--- config.mk ---
export PLATFORM = asap7
export DESIGN_NAME = key_conditioner_flat
export DESIGN_NICKNAME = d
export VERILOG_FILES = /design/src/rtl/key_conditioner_if.sv /design/src/rtl/key_conditioner.sv /design/src/flat_wrapper.sv
export SDC_FILE = /design/constraint.sdc
export NUM_CORES = 1
export LEC_CHECK = 0
export BUFFER_PORTS_ARGS = -buffer_cell BUFx2_ASAP7_75t_R
export CORE_MARGIN = 1
export CORE_UTILIZATION = 67
export CORNER = WC
export CTS_CLUSTER_DIAMETER = 15
export DETAILED_ROUTE_END_ITERATION = 10
export PLACE_DENSITY = 0.91
export SLEW_MARGIN = 10
export SYNTH_ARGS = -nofsm -noshare
export SYNTH_HDL_FRONTEND = slang
export SYNTH_SLANG_ARGS = --single-unit
--- constraint.sdc ---
# times in ps, capacitances in fF
create_clock -name CP -period 1165 [get_ports CP]
set_input_delay 58.25 -clock CP [delete_from_list [all_inputs] [get_ports CP]]
set_output_delay 58.25 -clock CP [all_outputs]
set_load 5 [all_outputs]
--- src/rtl/key_conditioner_if.sv ---
// Button bundle between the raw key inputs and the conditioned pulse/level outputs.
// master drives raw buttons and observes outputs; slave is the conditioner.
interface key_conditioner_if;
    logic [4:0] key_raw;
    logic [4:0] key_pulse;
    logic [4:0] key_level;

    modport master (output key_raw, input key_pulse, input key_level);
    modport slave  (input key_raw, output key_pulse, output key_level);
endinterface

--- src/rtl/key_conditioner.sv ---
// Five-button conditioner: two-flop synchroniser, debounce, one pulse per press,
// and auto-repeat on up (bit 2) and down (bit 3) while held.
module key_conditioner #(
    parameter int unsigned DEBOUNCE_CYCLES = 2000000,
    parameter int unsigned REPEAT_DELAY    = 50000000,
    parameter int unsigned REPEAT_RATE     = 10000000
) (
    input  logic               CP,
    input  logic               _CR,
    key_conditioner_if.slave   keys
);

    localparam int unsigned CW   = (DEBOUNCE_CYCLES > 1) ? $clog2(DEBOUNCE_CYCLES) : 1;
    localparam int unsigned RMAX = (REPEAT_DELAY > REPEAT_RATE) ? REPEAT_DELAY : REPEAT_RATE;
    localparam int unsigned TW   = (RMAX > 1) ? $clog2(RMAX) : 1;

    localparam logic [CW-1:0] DB_LAST = CW'(DEBOUNCE_CYCLES - 1);
    localparam logic [TW-1:0] RD_LAST = TW'(REPEAT_DELAY - 1);
    localparam logic [TW-1:0] RR_LAST = TW'(REPEAT_RATE - 1);

    typedef enum logic [1:0] {IDLE, HELD, REPEAT} rep_state_t;

    logic [4:0] pulse_v;
    logic [4:0] level_v;

    for (genvar i = 0; i < 5; i++) begin : g_key
        logic          s1, s2, stable, pulse;
        logic [CW-1:0] cnt;
        logic          rise, fall, rep_fire;

        assign rise = s2 && !stable && (cnt == DB_LAST);
        assign fall = !s2 && stable && (cnt == DB_LAST);

        always_ff @(posedge CP or negedge _CR) begin
            if (!_CR) begin
                s1     <= 1'b0;
                s2     <= 1'b0;
                stable <= 1'b0;
                cnt    <= '0;
                pulse  <= 1'b0;
            end else begin
                s1    <= keys.key_raw[i];
                s2    <= s1;
                pulse <= rise | rep_fire;
                if (s2 == stable) begin
                    cnt <= '0;
                end else if (cnt != DB_LAST) begin
                    cnt <= cnt + 1'b1;
                end else begin
                    stable <= s2;
                    cnt    <= '0;
                end
            end
        end

        if (i == 2 || i == 3) begin : g_repeat
            rep_state_t    state;
            logic [TW-1:0] timer;

            // A release on the same edge as a timer expiry suppresses that repeat.
            assign rep_fire = !fall &&
                              (((state == HELD)   && (timer == RD_LAST)) ||
                               ((state == REPEAT) && (timer == RR_LAST)));

            always_ff @(posedge CP or negedge _CR) begin
                if (!_CR) begin
                    state <= IDLE;
                    timer <= '0;
                end else begin
                    case (state)
                        IDLE: begin
                            timer <= '0;
                            if (rise) state <= HELD;
                        end
                        HELD, REPEAT: begin
                            if (fall) begin
                                state <= IDLE;
                                timer <= '0;
                            end else if (rep_fire) begin
                                state <= REPEAT;
                                timer <= '0;
                            end else begin
                                timer <= timer + 1'b1;
                            end
                        end
                        default: begin
                            state <= IDLE;
                            timer <= '0;
                        end
                    endcase
                end
            end
        end else begin : g_no_repeat
            assign rep_fire = 1'b0;
        end

        assign pulse_v[i] = pulse;
        assign level_v[i] = stable;
    end

    assign keys.key_pulse = pulse_v;
    assign keys.key_level = level_v;

endmodule
--- src/flat_wrapper.sv ---
// flat-port wrapper written by rule: the top's interface ports become plain ports
module key_conditioner_flat 
#(
    parameter int unsigned DEBOUNCE_CYCLES = 2000000,
    parameter int unsigned REPEAT_DELAY    = 50000000,
    parameter int unsigned REPEAT_RATE     = 10000000
)
  (CP, _CR, keys_key_raw, keys_key_pulse, keys_key_level);
  key_conditioner_if keys_i ();
  input  logic CP;
  input  logic _CR;
  input wire logic [$bits(keys_i.key_raw)-1:0] keys_key_raw;
  output wire logic [$bits(keys_i.key_pulse)-1:0] keys_key_pulse;
  output wire logic [$bits(keys_i.key_level)-1:0] keys_key_level;
  assign keys_i.key_raw = keys_key_raw;
  assign keys_key_pulse = keys_i.key_pulse;
  assign keys_key_level = keys_i.key_level;
  key_conditioner #(.DEBOUNCE_CYCLES(DEBOUNCE_CYCLES), .REPEAT_DELAY(REPEAT_DELAY), .REPEAT_RATE(REPEAT_RATE)) u_core (.CP(CP), ._CR(_CR), .keys(keys_i));
endmodule
==> results of run 1 <==
[state kept, by name (all words and copies together) (netlist names)]
name and flops:
u_core.g_key.cnt 105, u_core.g_key.stable 5, u_core.g_key.g_repeat.state 4, u_core.g_key.s2 5
u_core.g_key.s1 5, u_core.g_key.pulse 5, u_core.g_key.g_repeat.timer 52
[timing repair]
item	in CTS	in global routing
hold endpoints to repair	86	0
endpoints found under the setup margin	0	0
hold buffers	17	0
[metrics by stage]
stage | total power [mW] | setup slack, ps | instances | utilization, % | area (um2)
4_1_cts | 0.212 | 545 | 1150 | 77.7 | 145
5_1_grt | 0.218 | 528 | 1150 | 77.7 | 145
2_1_floorplan | 0.0947 | 588 | 1011 | - | 136
3_3_place_gp | 0.0982 | 562 | 1102 | 74.3 | 138
3_5_place_dp | 0.0983 | 551 | 1102 | 74.3 | 138
6_report | 0.212 | 541 | 1150 | 77.7 | 145
[critical path, stage by stage (launching register included)]
cell	delay (ps)
DFFASRHQNx1	122
OR4x1	86
OR4x1	63
OA33x2	61
OR3x2	72
OA211x2	113
OA211x2	89
[kinds of logic (layout without fill, tap and decap cells)]
family | Yosys count | after routing
simple gates | 484 | 484
flops | 181 | 181
buf+inv | 82 | 121
compound gates | 52 | 52
xor+xnor | 31 | 31
other cells | 1 | 181
[synthesized netlist by cell type, types with 3 or more instances]
master | number | area share (%)
DFFASRHQNx1 | 181 | 54
AND3x1 | 129 | 8.8
NAND2x1 | 110 | 7.5
OR3x1 | 66 | 4.5
INVx1 | 54 | 1.8
OR2x2 | 53 | 3.6
AND2x2 | 35 | 2.4
OR4x1 | 28 | 2.2
OAI21x1 | 25 | 2.3
XOR2x2 | 25 | 3.1
BUFx2 | 23 | 1.3
OR5x1 | 20 | 1.8
AND4x1 | 19 | 1.5
NOR2x1 | 18 | 1.2
OA21x2 | 8 | 0.64
OA211x2 | 7 | 0.64
XNOR2x2 | 6 | 0.75
AOI21x1 | 5 | 0.46
BUFx3 | 5 | 0.34
AO21x1 | 4 | 0.27
AND5x1 | 3 | 0.27
[worst max-delay path by stage]
stage,start,endpoint,slack (ps),cells after the start
finish,u_core.g_key[2].g_repeat.timer[21],u_core.g_key[2].g_repeat.timer[15],541,6
global route,u_core.g_key[2].g_repeat.timer[21],u_core.g_key[2].g_repeat.timer[15],528,6
CTS,u_core.g_key[2].g_repeat.timer[21],u_core.g_key[2].g_repeat.timer[15],545,6
detailed placement,u_core.g_key[2].g_repeat.timer[21],u_core.g_key[2].g_repeat.timer[15],551,6
global placement,u_core.g_key[3].cnt[0],u_core.g_key[3].g_repeat.timer[20],562,7
floorplan,u_core.g_key[2].g_repeat.timer[21],u_core.g_key[2].g_repeat.timer[15],588,8
[per-layer routing]
| layer | vias up | GRT usage [%] | wire, um |
|---|---|---|---|
| M1 | 3078 | - | - |
| M2 | 4571 | 23.2 | 690 |
| M3 | 506 | 21.0 | 1050 |
| M4 | 32 | 2.66 | 197 |
| M5 | 2 | 1.77 | 20 |
| M6 | 0 | 0 | 0 |
| M7 | - | 0 | 0 |
[cell type report]
cell class,count,area share [%]
Sequential cell,181,47.5
Multi-Input combinational cell,567,37.9
Tie cell,181,5.48
Clock buffer,25,3.18
Tap cell,100,2.02
Timing Repair Buffer,36,1.99
Inverter,54,1.63
Clock inverter,6,0.343
[report_power, final]
part,switching (mW),internal (mW)
logic,0.00845,0.00333
registers,0.00161,0.0827
clock network,0.0498,0.0645
==> results_dict.tcl, run 1 <==
set metrics [dict create \
    reg2reg_to "u_core.g_key[2].g_repeat.timer[15]" \
    clkTransAtPathRegs_ps 25 \
    synth_fa_ha_area_share_pct 0 \
    ios 17 \
    placementRows 50 \
    grt_pass1_vias 7437 \
    cts_sinks 181 \
    worst_pin_slew_ps 234 \
    viasPerCell 7.12 \
    mostFrequentLayoutCells "DFFASRHQNx1, TIEHIx1, AND3x1" \
    core_um2 186 \
    track_usage_pct 9.92 \
    grt_pass1_wl_um 3310 \
    drc 0 \
    synth.distinct_cells 28 \
    rsz0062_at_grt "no" \
    routed_wl_um 1960 \
    skew_ps 9.73 \
    max-cap-violations 0 \
    seq_area_frac_synth_pct 53.7 \
    synth_ff_type "DFFASRHQNx1" \
    synth_warnings 1 \
    port_buffers 16 \
    r2r.worst_path.cells 6 \
    die_w_um 15.8 \
    leakagePower_nw 1400 \
    vias 8189 \
    h-tree-depth 4 \
    synthSimpleGateAreaFrac_pct 34.3 \
    arrival_ps 737 \
    slew_viol_final 0 \
    synth_comb_area_leader "simple AND/OR/NAND/NOR gates" \
    cts_buffers 17 \
    synthCells 831 \
    seqCellArea_um2 68.6 \
    hold_viol 0 \
    crit_required_ps 1278 \
    synth_area_um2 128 \
    n_fill_cell 847 \
    first_pass_iters 4 \
    area_delta_synth_final_pct 13.0 \
    initial_core_util_pct 68.8 \
    nets 1045 \
    vdd_drop_max_mv 0.879 \
    async_flop_share_pct 100 \
    wire_per_inst_um 1.70 \
    gp_congestion 0.559 \
    synth-seq-cells 181 \
    r2r_slack_ps 541 \
    diodes 0 \
    drtIter0Drc 333 \
    grt_max_degree 82 \
    powerDensity_mw_per_mm2 1470 \
    layout-drive-gt1-share_pct 19.3 \
    r2r-start "u_core.g_key[2].g_repeat.timer[21]" \
    max-slew-margin-rel_pct 26.9 \
    overflow 0 \
    cts-root-buf "BUFx4" \
    die_h_um 15.8 \
    finalSetupViolCount 0 \
    die_area_um2 250 \
    clkLatencyLatePin_ps 128 \
    finalCritPeriodShare_pct 53.6 \
    worstSetupPathType "register to register" \
    cp-end-kind "register" \
    cts_setup_buffers 0 \
    start_kind "register" \
    hold_ws_ps 5.78 \
    hold_class "primary input to asynchronous set/reset pin" \
    synthXorXnorAreaFrac_pct 3.89 \
    multi_input_area_um2 54.7 \
    synth_compound_area_share_pct 4.62 \
    drtAntennaViolNets 0 \
    path_max_fanout 26 \
    fmax_mhz 1600 \
    outcome "complete, no violations" \
    setup_tns_ps 0 \
    tritoncts "done" \
    dp_hpwl_um 1330 \
    cts_buffer_depth 2 \
    min_period_ps 624 \
    synth_area_per_cell_um2 0.154 \
]
Note: power is estimated with default switching activity, not from simulation.
==> inputs of run 2 (changes only) <==
Settings changed: CORE_UTILIZATION 67 to 63, PLACE_DENSITY 0.91 to 0.86.
Clock period 1165 ps to 610 ps, I/O delays scaled along.
==> run 2 against run 1 <==
Net effect:
- via count rose by 0.95%
- register-to-register slack got worse by 510 ps
- critical path depth rose by 1
- sequential cell count did not move
- largest power group unchanged
==> results_dict.tcl, run 2 (same netlist as run 1, synthesis figures left out) <==
set metrics [dict create \
    path_cells "OR4x1, OR4x1, OA33x2, OR3x2, OA211x2, BUFx3, AND2x2" \
    mostFrequentLayoutCells "DFFASRHQNx1, TIEHIx1, AND3x1" \
    final_util_pct 73.5 \
    max-slew-margin-rel_pct 42.1 \
    drtAntennaViolNets 0 \
    start_kind "register" \
    largest_register_ffs 105 \
    finalCritPeriodShare_pct 94.6 \
    cts_buffers 17 \
    area_delta_synth_final_pct 14.6 \
    skew_ps 9.21 \
    nets 1068 \
    final_cell_count_no_fill 1178 \
    placementRows 52 \
    cts-root-buf "BUFx4" \
    h-tree-depth 4 \
    slowest_delay_ps 103 \
    viasPerCell 7.02 \
    cts_sinks 181 \
    die_area_um2 264 \
    regMostFlops "u_core.g_key.cnt" \
    first_pass_iters 3 \
    overflow 0 \
    drtIter0Drc 234 \
    layout-drive-gt1-share_pct 21.1 \
    highest_layer "M5" \
    port_buffers 16 \
    dr_wl_m4_um 170 \
    crit_required_ps 724 \
    initial_core_util_pct 64.1 \
    critPathBufInv 1 \
    pre_cts_ws_ps 23.0 \
    hold_class "primary input to register" \
    die_h_um 16.2 \
    vias 8267 \
    grt_pass1_wl_um 3320 \
    powerDensity_mw_per_mm2 2700 \
    min_period_ps 577 \
    cts_buffer_depth 2 \
    leakagePower_nw 1430 \
    drc 0 \
    dr_wl_m3_um 1010 \
    drt-m2-wl_um 722 \
    worst_pin_slew_ps 185 \
    finalSetupViolCount 0 \
    grt_pass1_vias 7618 \
    placed_cells 1122 \
    worst_path_dominant_cell_family "simple AND/OR/NAND/NOR gates" \
    vdd_drop_max_mv 1.46 \
    gp_congestion 0.577 \
    grt_max_degree 73 \
    cts_setup_buffers 0 \
    worstSetupPathType "register to register" \
    hold_viol 0 \
    slew_viol_final 0 \
    fmax_mhz 1730 \
    cp-end-kind "register" \
    diodes 0 \
    path_common_cell "OR4x1" \
    track_usage_pct 9.30 \
    core_um2 199 \
    tritoncts "done" \
    rsz0062_at_grt "no" \
    setup_slack_ps 32.8 \
    hold_ws_ps 8.21 \
    setup_tns_ps 0 \
    arrival_ps 691 \
    routed_wl_um 1940 \
    clkTransAtPathRegs_ps 27 \
    ios 17 \
    outcome "complete, no violations" \
    wire_per_inst_um 1.64 \
    slowest_stage "DFFASRHQNx1" \
    die_w_um 16.2 \
    top_regs "u_core.g_key.cnt: 105 flops, u_core.g_key.g_repeat.timer: 52 flops" \
    dp_hpwl_um 1330 \
    max-cap-violations 0 \
    path_max_fanout 18 \
    clkLatencyLatePin_ps 125 \
]
[run 2: stage by stage]
step                total power [mW]  cell area, um2
floorplan                      0.180             136
global placement               0.187             139
detailed placement             0.187             139
CTS                            0.398             147
global route                   0.409             147
finish                         0.396             147
[run 2: path summary, 6_finish.rpt]
check,startpoint,to,slack (ps),depth (start not counted)
worst max-delay path,u_core.g_key[2].g_repeat.timer[23],u_core.g_key[2].g_repeat.timer[1],33,7
worst min-delay path,keys_key_raw[4],u_core.g_key[4].s1,8,5
worst max register to register,u_core.g_key[2].g_repeat.timer[23],u_core.g_key[2].g_repeat.timer[1],33,7
worst min register to register,u_core.g_key[0].s1,u_core.g_key[0].s2,65,1
max in group asynchronous,_CR,u_core.g_key[2].cnt[8],512,5
min in group asynchronous,_CR,u_core.g_key[0].stable,19,5
[run 2: final cells by class]
cell class | instances | area, um2
clock buffer | 19 | 3.65
clock inverter | 13 | 1.60
fill | 967 | 52.9
inverter | 54 | 2.36
multi-input combinational | 567 | 54.7
sequential | 181 | 68.6
tap | 104 | 3.03
tie | 181 | 7.92
timing repair buffer | 59 | 4.62
[run 2: metal layers]
| layer | track usage, % | up-vias |
|---|---|---|
| M2 | 22.3 | 4674 |
| M6 | 0 | 0 |
| M4 | 1.96 | 32 |
| M3 | 19.2 | 436 |
| M1 | - | 3125 |
| M5 | 2.16 | 0 |
| M7 | 0 | - |
[run 2: worst min-delay path: cells and delay by family]
family   cells  cell delay, ps
buf+inv      5             127
[run 2: where the power goes]
| group | switching, mW | internal [mW] |
|---|---|---|
| combinational | 0.0165 | 0.00702 |
| clock | 0.104 | 0.106 |
| sequential | 0.00279 | 0.158 |
| total | 0.123 | 0.271 |
[run 2: what timing repair did]
| item | 4_1_cts | 5_1_grt |
|---|---|---|
| hold buffers | 24 | 0 |
| endpoints found under the hold margin | 77 | 0 |
| setup endpoints to repair | 0 | 2 |
